===== config.mk =====
export PLATFORM = asap7
export DESIGN_NAME = mem_arbiter
export DESIGN_NICKNAME = d
export VERILOG_FILES = /design/src/rtl/mem_arbiter.sv
export SDC_FILE = /design/constraint.sdc
export NUM_CORES = 1
export LEC_CHECK = 0
export ABC_AREA = 1
export BUFFER_PORTS_ARGS = -buffer_cell BUFx2_ASAP7_75t_R
export CORE_MARGIN = 1.5
export CORE_UTILIZATION = 52
export CORNER = BC
export DETAILED_ROUTE_END_ITERATION = 16
export PLACE_DENSITY = 0.82
export SYNTH_ARGS = -nofsm -noshare
export SYNTH_HDL_FRONTEND = slang
export SYNTH_SLANG_ARGS = --single-unit

===== constraint.sdc =====
# times in ps, capacitances in fF
create_clock -name clk -period 180 [get_ports clk]
set_input_delay 27 -clock clk [delete_from_list [all_inputs] [get_ports clk]]
set_output_delay 27 -clock clk [all_outputs]
set_load 2 [all_outputs]

===== src/rtl/mem_arbiter.sv =====
// Round-robin arbiter sharing one single-port memory between instruction fetch (IF)
// and load/store (LS), sequencing each access over MEM_LAT cycles.
module mem_arbiter #(
    parameter int ADDR_WIDTH = 8,
    parameter int DATA_WIDTH = 8,
    parameter int MEM_LAT    = 1
) (
    input  logic                  clk,
    input  logic                  rst,
    input  logic                  if_req,
    input  logic [ADDR_WIDTH-1:0] if_addr,
    output logic                  if_gnt,
    output logic                  if_valid,
    output logic [DATA_WIDTH-1:0] if_rdata,
    input  logic                  ls_req,
    input  logic                  ls_we,
    input  logic [ADDR_WIDTH-1:0] ls_addr,
    input  logic [DATA_WIDTH-1:0] ls_wdata,
    output logic                  ls_gnt,
    output logic                  ls_valid,
    output logic [DATA_WIDTH-1:0] ls_rdata,
    output logic [ADDR_WIDTH-1:0] mem_addr,
    output logic [DATA_WIDTH-1:0] mem_d_in,
    output logic                  mem_rwbar,
    input  logic [DATA_WIDTH-1:0] mem_d_out,
    output logic                  busy
);

    // Handshake: a requester holds req and operands until its gnt pulse; the access is
    // then committed, and exactly one valid pulse follows MEM_LAT cycles after the grant.

    localparam int CNT_W = 4;

    typedef enum logic [1:0] {
        IDLE   = 2'd0,
        ACCESS = 2'd1,
        RESP   = 2'd2
    } state_t;

    state_t           state;
    state_t           state_nxt;
    logic [CNT_W-1:0] cnt;
    logic             cur_ls;
    logic             last_ls;
    logic             pick_if;
    logic             pick_ls;
    logic             acc_done;

    always_ff @(posedge clk) begin
        if (rst) state <= IDLE;
        else     state <= state_nxt;
    end

    // On a tie the port that did not win last time is chosen.
    always_comb begin
        pick_if   = if_req && (!ls_req || last_ls);
        pick_ls   = ls_req && (!if_req || !last_ls);
        acc_done  = (state == ACCESS) && (cnt == '0);
        state_nxt = state;
        case (state)
            IDLE:    if (pick_if || pick_ls) state_nxt = ACCESS;
            ACCESS:  if (acc_done) state_nxt = RESP;
            RESP:    state_nxt = IDLE;
            default: state_nxt = IDLE;
        endcase
    end

    always_comb begin
        busy     = (state != IDLE);
        if_valid = (state == RESP) && !cur_ls;
        ls_valid = (state == RESP) && cur_ls;
    end

    always_ff @(posedge clk) begin
        if (rst) begin
            if_gnt    <= 1'b0;
            ls_gnt    <= 1'b0;
            if_rdata  <= '0;
            ls_rdata  <= '0;
            mem_addr  <= '0;
            mem_d_in  <= '0;
            mem_rwbar <= 1'b1;
            cnt       <= '0;
            cur_ls    <= 1'b0;
            last_ls   <= 1'b1;
        end else begin
            if_gnt <= 1'b0;
            ls_gnt <= 1'b0;
            case (state)
                IDLE: begin
                    if (pick_if || pick_ls) begin
                        cur_ls  <= pick_ls;
                        last_ls <= pick_ls;
                        if_gnt  <= pick_if;
                        ls_gnt  <= pick_ls;
                        cnt     <= CNT_W'(MEM_LAT - 1);
                        if (pick_ls) begin
                            mem_addr  <= ls_addr;
                            mem_d_in  <= ls_wdata;
                            mem_rwbar <= ~ls_we;
                        end else begin
                            mem_addr  <= if_addr;
                            mem_rwbar <= 1'b1;
                        end
                    end
                end
                ACCESS: begin
                    if (acc_done) begin
                        // mem_rwbar still reflects the access kind on its final edge.
                        if (mem_rwbar) begin
                            if (cur_ls) ls_rdata <= mem_d_out;
                            else        if_rdata <= mem_d_out;
                        end
                        mem_rwbar <= 1'b1;
                    end else begin
                        cnt <= cnt - 1'b1;
                    end
                end
                default: ;
            endcase
        end
    end

endmodule

* Word-level counts from Yosys, hierarchy flattened *
Index checks and enable logic that the tools add are counted.

word-level totals
  register bits = 43
  input bits = 37
  output and inout bits = 38

cells by class
  add/subtract/negate cells = 1
  eq/ne operators = 5
  muxes and demuxes = 11
  bitwise logic cells = 4
  reductions and logical operators = 24

operator list
  cell                                                 number
  AND reduction 3 bit                                  3
  two-way mux 4 bit                                    2
  two-way mux 8 bit                                    1
  one-hot mux 4 bit (2 select lines)                   1
  AND reduction 4 bit                                  2
  != test 2 bit, second input constant                 3
  logical AND 1 bit                                    5
  zero test 1 bit                                      4
  zero test 4 bit                                      1
  two-way mux 2 bit                                    2
  NOT 1 bit                                            4
  one-hot mux 2 bit (2 select lines)                   1
  AND reduction 2 bit                                  2
  nonzero test 2 bit                                   2
  subtractor 4 x 1 -> 4 bit, second input constant     1
  logical OR 1 bit                                     3
  two-way mux 1 bit                                    3
  OR reduction 3 bit                                   1
  equality test 2 x 1 -> 1 bit, second input constant  1
  equality test 2 bit, second input constant           1
  zero test 2 bit                                      1
  one-hot mux 1 bit (2 select lines)                   1

* Logic depth before layout (Yosys ltp) *
Gate-level depths: netlist of run 1.

  word-level depth = 6
  gate-level depth with buffers = 7
  depth with buffers taken out = 7

* Least setup slack after synthesis of run 1 *
No wires, ideal clock.

  path type = reg-to-reg
  from = register cnt[0]
  to = register if_rdata[0]
  library setup time = 11.6 ps
  data arrival time = 160.6 ps
  setup slack = 7.8 ps
  cell stages (with the launch flop) = 7
  clock period less this slack = 172.2 ps
  cells stage by stage = DFFHQNx1 > NAND2x2 > NOR2x2 > NAND3x2 > NOR2x2 > NAND2x1 > AOI21x1

on the way
  word-level cells in the longest chain between the ends = 3

RTL lines
  item                           line  source
  start, declared                42    logic [CNT_W-1:0] cnt;
  start signal, assigned         96    cnt <= CNT_W'(MEM_LAT - 1);
  start signal, assigned         116   cnt <= cnt - 1'b1;
  zero test 4 bit                58    acc_done = (state == ACCESS) && (cnt == '0);
  logical AND 1 bit              58
  AND reduction 4 bit (no line)  --
  end signal, assigned           112   else if_rdata <= mem_d_out;
  end, declared                  14    output logic [DATA_WIDTH-1:0] if_rdata,

No other way between the ends.
A chain may end at the register's enable or synchronous reset.

* Worst setup path after layout of run 1 *
  from = register cur_ls
  to = output if_valid

on the way
  word-level cells in the longest chain between the ends = 2

RTL lines
  item                    line  source
  start, declared         43    logic cur_ls;
  start signal, assigned  92    cur_ls <= pick_ls;
  zero test 1 bit         70    if_valid = (state == RESP) && !cur_ls;
  logical AND 1 bit       70
  end, declared           13    output logic if_valid,

No other way between the ends.

==> results_dict.tcl, run 1 <==
set metrics [dict create \
    path_class "flop to output port" \
    clk_pin_slew_ps 31 \
    power_frac_comb 0.418 \
    drt-initial-drc-count 49 \
    crit_chain "BUFx4f -> AND3x1 -> BUFx2" \
    dr.pass1.iters 2 \
    cts_buffers 5 \
    r2r_setup_slack_ps 7 \
    drc 0 \
    p_switching_mw 0.405 \
    grt_pass1_vias 2243 \
    final_cells 381 \
    yosysWarningCount 1 \
    timing.rr.end "if_rdata[3]" \
    power.internal_mw 0.702 \
    wirelength_um 609 \
    max_slew_margin 0.793 \
    cts_sinks 43 \
    layout-drive-gt1-share 0.492 \
    hold_slack_ps 1.32 \
    final-hold-violation-count 0 \
    clk_latency_ps 41 \
    r2r_start "cnt[0]" \
    core_um2 54.7 \
    fmax_mhz 5690 \
    yosys-top-cells-area "DFFHQNx1, OA21x2, OAI21x1, AOI21x1, INVx1" \
    die_h_um 10.6 \
    post-route-period-util 0.976 \
    fp.dieW_um 10.6 \
    setup_viol 0 \
    port_buffers 74 \
    tns_ps 0 \
    dp_slack_ps 2.87 \
    synth_area_um2 29.7 \
    cp_data_arrival_time_ps 149 \
    placed_area_um2 37.0 \
    vias 2272 \
    fp-row-count 27 \
    grt_max_degree 21 \
    synth.avg_cell_area_um2 0.127 \
    wl_m3_um 280 \
    track_usage 0.0698 \
    route.m4.wl_um 51 \
    m2_length_um 223 \
    grt_overflow_total 0 \
    fillerInstances 310 \
    cts_buffer_depth 2 \
    diodes 0 \
    hp-start "mem_d_out[5]" \
    layout_min_cycle_time_ps 176 \
    syn_inst 235 \
    dieArea_um2 112 \
    cts-root-buf "BUFx2" \
    design_area_um2 38.3 \
    slowest_stage "DFFHQNx1" \
    synth_top_area_cell "DFFHQNx1" \
    ctsHtreeMaxLevel 2 \
    clockPowerShare 0.155 \
    final_cell_mix "BUFx2, DFFHQNx1, INVx1" \
    hold_end "if_rdata[5]" \
    cp_max_fo 10 \
    ys_ff_latch 43 \
    start_kind "flop" \
    io_pins 75 \
    status "finished, final reports clean" \
    drtAntennaViolNets 0 \
    avgViaCountPerCell 5.96 \
    seq_area_frac_synth 0.422 \
    finalMaxSlewViolations 0 \
    post_synth_num_cell_types 19 \
    dp_hpwl_um 477 \
    syn_nets 272 \
    multi_input_area_um2 14.4 \
    vdd_ir_drop_max_v 0.00674 \
    worstHoldPathCells 3 \
    dpl.cell_count 364 \
    cts_tree "built" \
    grt_pass1_wl_um 1010 \
    layout_commonest_cell "BUFx2" \
    hold_class "input pin to flop" \
    seq_area_um2 12.6 \
    worst_slew_pin_slew_ps 66.2 \
    p_per_area_nw_per_um2 28900 \
    wl_per_cell_um 1.60 \
    cpPeakStageDelay_ps 47 \
    synthDominantCellAreaShare 0.422 \
    drv_cap 0 \
    setup_ws_ps 4.28 \
    final_nets 363 \
    netSwitchingFraction 0.366 \
    end_kind "output port" \
    place.gp.congestion 0.526 \
    skew_ps 4.35 \
    syn2layout_area_growth_pct 28.7 \
    reg2reg_depth 6 \
    rsz0062_at_grt "yes" \
    p_leak_nw 23.4 \
    initial_core_util 0.543 \
    cp_data_required_time_ps 153 \
    p_seq_frac 0.427 \
]
## timing repair
item                                   in CTS  in global routing
endpoints found under the hold margin       9                  0
setup buffers                               0                  0
setup endpoints to repair                   1                 16
pin swaps                                   0                  1
resized for setup                           1                  2
hold buffers                                9                  0
## registers in the layout, indices dropped and copies added, names as in the netlist
| register | flops |
|---|---|
| mem_rwbar | 1 |
| ls_gnt | 1 |
| cnt | 4 |
| last_ls | 1 |
| ls_rdata | 8 |
| cur_ls | 1 |
| state | 2 |
| if_gnt | 1 |
| if_rdata | 8 |
| mem_d_in | 8 |
| mem_addr | 8 |
## cells in the mapped netlist
cell type	n
DFFHQNx1	43
INVx1	42
OA21x2	35
OAI21x1	21
AOI21x1	19
NAND2x1	19
AO21x1	13
AND2x2	11
BUFx2	8
AND3x1	5
NOR2x2	5
NOR2x1	4
INVx2	3
NAND2x2	2
AND4x1	1
AOI211x1	1
BUFx6f	1
INVx3	1
NAND3x2	1
## cells by family (layout without fill, tap and decap cells)
kind of cell | count (synthesis) | after routing | share of synthesized area
compound gates | 89 | 89 | 0.321
buf+inv | 55 | 147 | 0.0947
simple gates | 48 | 48 | 0.162
flops | 43 | 43 | 0.422
## power by group through the flow
stage	logic [mW]	clock network, mW	registers, mW
after CTS	0.467	0.174	0.473
after global placement	0.458	0	0.486
after global routing	0.487	0.183	0.476
final	0.462	0.172	0.473
after detailed placement	0.461	0	0.487
after floorplan	0.352	0	0.487
## area by class of cell
class                      count  area share
inverter                      46      0.0549
clock buffer                   6      0.0114
clock inverter                 2     0.00381
timing repair buffer          93       0.185
sequential                    43       0.328
tap                           54      0.0412
multi-input combinational    137       0.376
## layer usage
layer / vias up / part of all wire / global-route usage
M2: 1169 / 0.37 / 0.144
M7: - / 0 / 0
M1: 928 / - / -
M6: 0 / 0 / 0
M3: 117 / 0.46 / 0.131
M4: 58 / 0.084 / 0.0283
M5: 0 / 0.090 / 0.0386
## stage by stage
step	power, mW	utilization
2_1_floorplan	0.838	-
3_3_place_gp	0.945	0.675
3_5_place_dp	0.948	0.675
4_1_cts	1.11	0.698
5_1_grt	1.15	0.699
6_report	1.11	0.699
## worst max path at each step
| stage | slack, ps | endpoint | start | depth (start not counted) |
|---|---|---|---|---|
| 4_1_cts | 0.6 | if_valid | cur_ls | 3 |
| 2_1_floorplan | 8 | if_rdata[0] | cnt[0] | 6 |
| 3_5_place_dp | 3 | ls_rdata[0] | state[0] | 5 |
| 3_3_place_gp | 6 | ls_rdata[0] | state[0] | 5 |
| 6_report | 4 | if_valid | cur_ls | 3 |
| 5_1_grt | -2 | if_valid | cur_ls | 3 |
## critical path, delay by kind of cell (launching register included)
| family | cells | cell delay, ps |
|---|---|---|
| flip-flops | 1 | 47 |
| buffers and inverters | 2 | 40 |
| AND/OR/NAND/NOR | 1 | 20 |
Power figures use the tool's default switching activity.
==> inputs of run 2 (changes only) <==
--- a/config.mk
+++ b/config.mk
@@ -11,7 +11,7 @@
 export CORE_UTILIZATION = 52
 export CORNER = BC
 export DETAILED_ROUTE_END_ITERATION = 16
-export PLACE_DENSITY = 0.82
+export PLACE_DENSITY = 0.9
 export SYNTH_ARGS = -nofsm -noshare
 export SYNTH_HDL_FRONTEND = slang
 export SYNTH_SLANG_ARGS = --single-unit
==> run 2 against run 1 <==
  * Die area did not move
  * Highest routed layer unchanged
  * Non-clock buffer count up 2
  * Flip-flop and latch count unchanged
  * Sequential power about the same
  * Maximum frequency is 1.5% higher
  * First-iteration DRC count is 14% lower
  * Worst hold slack better by 0.24 ps
==> results_dict.tcl, run 2 (synthesis results as in run 1) <==
set metrics [dict create \
    fp.dieW_um 10.6 \
    setup_ws_ps 6.91 \
    wl_m3_um 290 \
    port_buffers 74 \
    hold_class "input pin to flop" \
    p_per_area_nw_per_um2 29900 \
    ctsHtreeMaxLevel 2 \
    finalMaxSlewViolations 0 \
    status "finished, final reports clean" \
    post-route-period-util 0.962 \
    cpPeakStageDelay_ps 54 \
    cts_tree "built" \
    drv_cap 0 \
    crit_chain "NAND2x2 -> NOR2x2 -> NAND3x2 -> BUFx6f -> OAI21x1 -> AOI21x1" \
    syn2layout_area_growth_pct 29.6 \
    start_kind "flop" \
    m2_length_um 207 \
    dpl.cell_count 366 \
    layout_commonest_cell "BUFx2" \
    cts_sinks 43 \
    grt_use_m2 0.137 \
    grt_overflow_total 0 \
    grt_use_m4 0.0294 \
    gr-max-usage-layer "M3" \
    core_um2 54.7 \
    netSwitchingFraction 0.352 \
    vdd_ir_drop_max_v 0.00684 \
    fp-row-count 27 \
    path_class "flop to flop" \
    seq_area_um2 12.5 \
    final_cells 383 \
    final_cell_mix "BUFx2, DFFHQNx1, INVx1" \
    wirelength_um 617 \
    hold_slack_ps 1.56 \
    dp_hpwl_um 495 \
    power_frac_comb 0.406 \
    track_usage 0.0709 \
    worst_slew_pin_slew_ps 61.3 \
    design_area_um2 38.5 \
    layout-drive-gt1-share 0.492 \
    drtAntennaViolNets 0 \
    path_buf_inv 1 \
    io_pins 75 \
    critPathTopFamily "simple AND/OR/NAND/NOR gates" \
    cp_data_required_time_ps 209 \
    place.gp.congestion 0.522 \
    dp_slack_ps 6.95 \
    clockPowerShare 0.183 \
    end_kind "flop" \
    wl_per_cell_um 1.61 \
    placed_area_um2 37.1 \
    clk_pin_slew_ps 29 \
    final_util 0.704 \
    final-hold-violation-count 0 \
    dieArea_um2 112 \
    clk_latency_ps 40 \
    p_seq_frac 0.410 \
    cts-root-buf "BUFx2" \
    cp_data_arrival_time_ps 202 \
    grt_max_degree 24 \
    initial_core_util 0.543 \
    setup_viol 0 \
    avgViaCountPerCell 5.80 \
    drt-initial-drc-count 42 \
    grtUsagem3 0.138 \
    vias 2221 \
    tns_ps 0 \
    grt_pass1_wl_um 1020 \
    dr.pass1.iters 2 \
    cp_max_fo 11 \
    p_leak_nw 23.7 \
    fmax_mhz 5780 \
    skew_ps 3.76 \
    cts_buffers 5 \
    p_switching_mw 0.406 \
    max_slew_margin 0.808 \
    multi_input_area_um2 14.4 \
    final_nets 365 \
    fillerInstances 293 \
    rsz0062_at_grt "no" \
    route.m4.wl_um 54 \
    power.internal_mw 0.746 \
    drc 0 \
    p_total_mw 1.15 \
    diodes 0 \
    grt_pass1_vias 2275 \
    layout_min_cycle_time_ps 173 \
    cts_buffer_depth 2 \
    die_h_um 10.6 \
    slowest_stage "DFFHQNx1" \
]
==> run 2: cell count changes in the layout (fill, tap and decap cells not counted) <==
| cell | change |
|---|---|
| BUFx3 | +4 |
| BUFx12 | +1 |
| BUFx6f | -1 |
| INVx3 | -1 |
| DFFHQNx2 | -1 |
| DFFHQNx1 | +1 |
| BUFx2 | -1 |
==> run 2: area by class of cell <==
cell class,instances,area share
repair buffers,95,0.186
flip-flops and latches,43,0.325
clock buffers,7,0.0185
multi-input cells,137,0.373
clock inverters,1,0.00189
inverters,46,0.0545
well taps,54,0.0409
==> run 2: timing repair <==
action / CTS / global route
setup buffers: 0 / 0
endpoints found under the setup margin: 0 / 1
resized for setup: 0 / 1
hold buffers: 9 / 0
hold endpoints to repair: 9 / 0
==> run 2: tightest hold or removal path: cells and delay by family <==
kind	cells	cell delay, ps
simple gates	1	9
compound gates	1	7
buf+inv	1	12
==> run 2: path summary, 6_finish.rpt <==
path | to | slack [ps] | start | cells after the start
max | ls_rdata[7] | 7 | cnt[0] | 6
min | if_rdata[6] | 2 | mem_d_out[6] | 3
max reg2reg | ls_rdata[7] | 7 | cnt[0] | 6
min reg2reg | cnt[3] | 36 | cnt[3] | 1
==> run 2: power groups by stage <==
stage	registers (mW)	clock network [mW]	logic [mW]
3_5_place_dp	0.487	0	0.466
2_1_floorplan	0.487	0	0.352
6_report	0.472	0.211	0.468
3_3_place_gp	0.486	0	0.461
4_1_cts	0.472	0.214	0.471
5_1_grt	0.476	0.222	0.490
==> run 2: metal layers <==
layer | vias up | share of wire
M3 | 149 | 0.47
M2 | 1077 | 0.34
M5 | 0 | 0.10
M6 | 0 | 0
M1 | 932 | -
M7 | - | 0
M4 | 63 | 0.088
==> inputs of run 3 (changes only) <==
--- a/config.mk
+++ b/config.mk
@@ -11,7 +11,7 @@
 export CORE_UTILIZATION = 52
 export CORNER = BC
 export DETAILED_ROUTE_END_ITERATION = 16
-export PLACE_DENSITY = 0.9
+export PLACE_DENSITY = 0.78
 export SYNTH_ARGS = -nofsm -noshare
 export SYNTH_HDL_FRONTEND = slang
 export SYNTH_SLANG_ARGS = --single-unit
==> run 3 against run 2 <==
  * Largest cell class unchanged
  * Non-clock buffer count up 1
  * Power decreased by 2.3%
  * Critical path depth decreased by 3
  * Clock power shrank 12%
  * Largest power group unchanged
  * Combinational power barely moved
==> results_dict.tcl, run 3 (synthesis results as in run 1) <==
set metrics [dict create \
    cp_data_required_time_ps 153 \
    final_cell_mix "BUFx2, INVx1, DFFHQNx1" \
    worstHoldPathCells 3 \
    timing.rr.end "if_rdata[0]" \
    diodes 0 \
    vdd_ir_drop_max_v 0.00710 \
    cts_tree "built" \
    clk_latency_ps 39 \
    skew_ps 2.84 \
    initial_core_util 0.543 \
    dr.pass1.iters 2 \
    cts_buffer_depth 2 \
    path_class "flop to output port" \
    grt_overflow_total 0 \
    hp-start "mem_d_out[2]" \
    port_buffers 74 \
    cts_buffers 5 \
    layout-drive-gt1-share 0.494 \
    p_leak_nw 23.6 \
    grt_max_degree 24 \
    layout_min_cycle_time_ps 175 \
    status "finished, final reports clean" \
    track_usage 0.0687 \
    r2r_start "state[0]" \
    worst_slew_pin_slew_ps 64.6 \
    syn2layout_area_growth_pct 29.3 \
    final-hold-violation-count 0 \
    die_h_um 10.6 \
    cts-root-buf "BUFx2" \
    start_kind "flop" \
    seq_area_um2 12.6 \
    vias 2291 \
    fp-row-count 27 \
    io_pins 75 \
    p_per_area_nw_per_um2 29300 \
    p_total_mw 1.13 \
    final_nets 366 \
    cts_sinks 43 \
    max_slew_margin 0.798 \
    drv_cap 0 \
    grt_pass1_vias 2220 \
    reg2reg_depth 5 \
    ctsHtreeMaxLevel 2 \
    hold_end "if_rdata[2]" \
    multi_input_area_um2 14.4 \
    dp_hpwl_um 476 \
    wirelength_um 611 \
    placed_area_um2 36.9 \
    fp.dieW_um 10.6 \
    setup_viol 0 \
    grt_pass1_wl_um 976 \
    dieArea_um2 112 \
    post-route-period-util 0.974 \
    wl_per_cell_um 1.59 \
    rsz0062_at_grt "yes" \
    drt-initial-drc-count 30 \
    place.gp.congestion 0.525 \
    drc 0 \
    cp_data_arrival_time_ps 148 \
    core_um2 54.7 \
    cp_max_fo 10 \
    fmax_mhz 5710 \
    design_area_um2 38.4 \
    hold_class "input pin to flop" \
    fillerInstances 303 \
    r2r_setup_slack_ps 6 \
    avgViaCountPerCell 5.97 \
    layout_commonest_cell "BUFx2" \
    finalMaxSlewViolations 0 \
    end_kind "output port" \
    drtAntennaViolNets 0 \
    clk_pin_slew_ps 28 \
]
## run 3: where the power goes
group / switching (mW) / leakage [nW] / internal [mW]
sequential: 0.0259 / 6.99 / 0.446
clock: 0.115 / 0.435 / 0.0713
combinational: 0.259 / 16.2 / 0.208
total: 0.400 / 23.6 / 0.725
## run 3: how the worst max path moves through the flow
stage,startpoint,end
finish,cur_ls,if_valid
global route,cur_ls,if_valid
CTS,cnt[0],if_rdata[0]
detailed placement,cnt[0],ls_rdata[2]
global placement,cnt[0],ls_rdata[2]
floorplan,cnt[0],if_rdata[0]
## run 3: what timing repair did
| item | 4_1_cts | 5_1_grt |
|---|---|---|
| resized for setup | 0 | 1 |
| endpoints found under the setup margin | 0 | 9 |
| setup buffers | 0 | 2 |
| hold endpoints to repair | 9 | 0 |
| hold buffers | 9 | 0 |
## run 3: cell type report
type / instances / share of cell area
multi-input combinational: 137 / 0.374
clock buffer: 8 / 0.0174
sequential: 43 / 0.327
timing repair buffer: 96 / 0.187
tap: 54 / 0.0410
inverter: 46 / 0.0542
## run 3: worst max-delay path, cell delays in order (launching register included)
cell and delay [ps]:
DFFHQNx1 43, BUFx3 27, AND3x1 22, BUFx2 16
## run 3: layer usage
| layer | vias to the layer above | GRT usage | routed length [um] |
|---|---|---|---|
| M1 | 934 | - | - |
| M2 | 1173 | 0.137 | 224 |
| M3 | 123 | 0.130 | 275 |
| M4 | 61 | 0.0232 | 49 |
| M5 | 0 | 0.0473 | 61 |
| M6 | 0 | 0 | 0 |
| M7 | - | 0 | 0 |
## run 3: metrics by stage
| step | cells | TNS, ps | setup slack [ps] | hold WS [ps] | utilization |
|---|---|---|---|---|---|
| after floorplan | 235 | 0 | 7.76 | 27.1 | - |
| after global placement | 365 | 0 | 11.7 | 34.6 | 0.675 |
| after detailed placement | 365 | 0 | 8.49 | 34.9 | 0.675 |
| after CTS | 382 | 0 | 3.21 | 1.76 | 0.699 |
| after global routing | 384 | -1.75 | -1.75 | 0.392 | 0.703 |
| final | 384 | 0 | 4.72 | 2.50 | 0.703 |
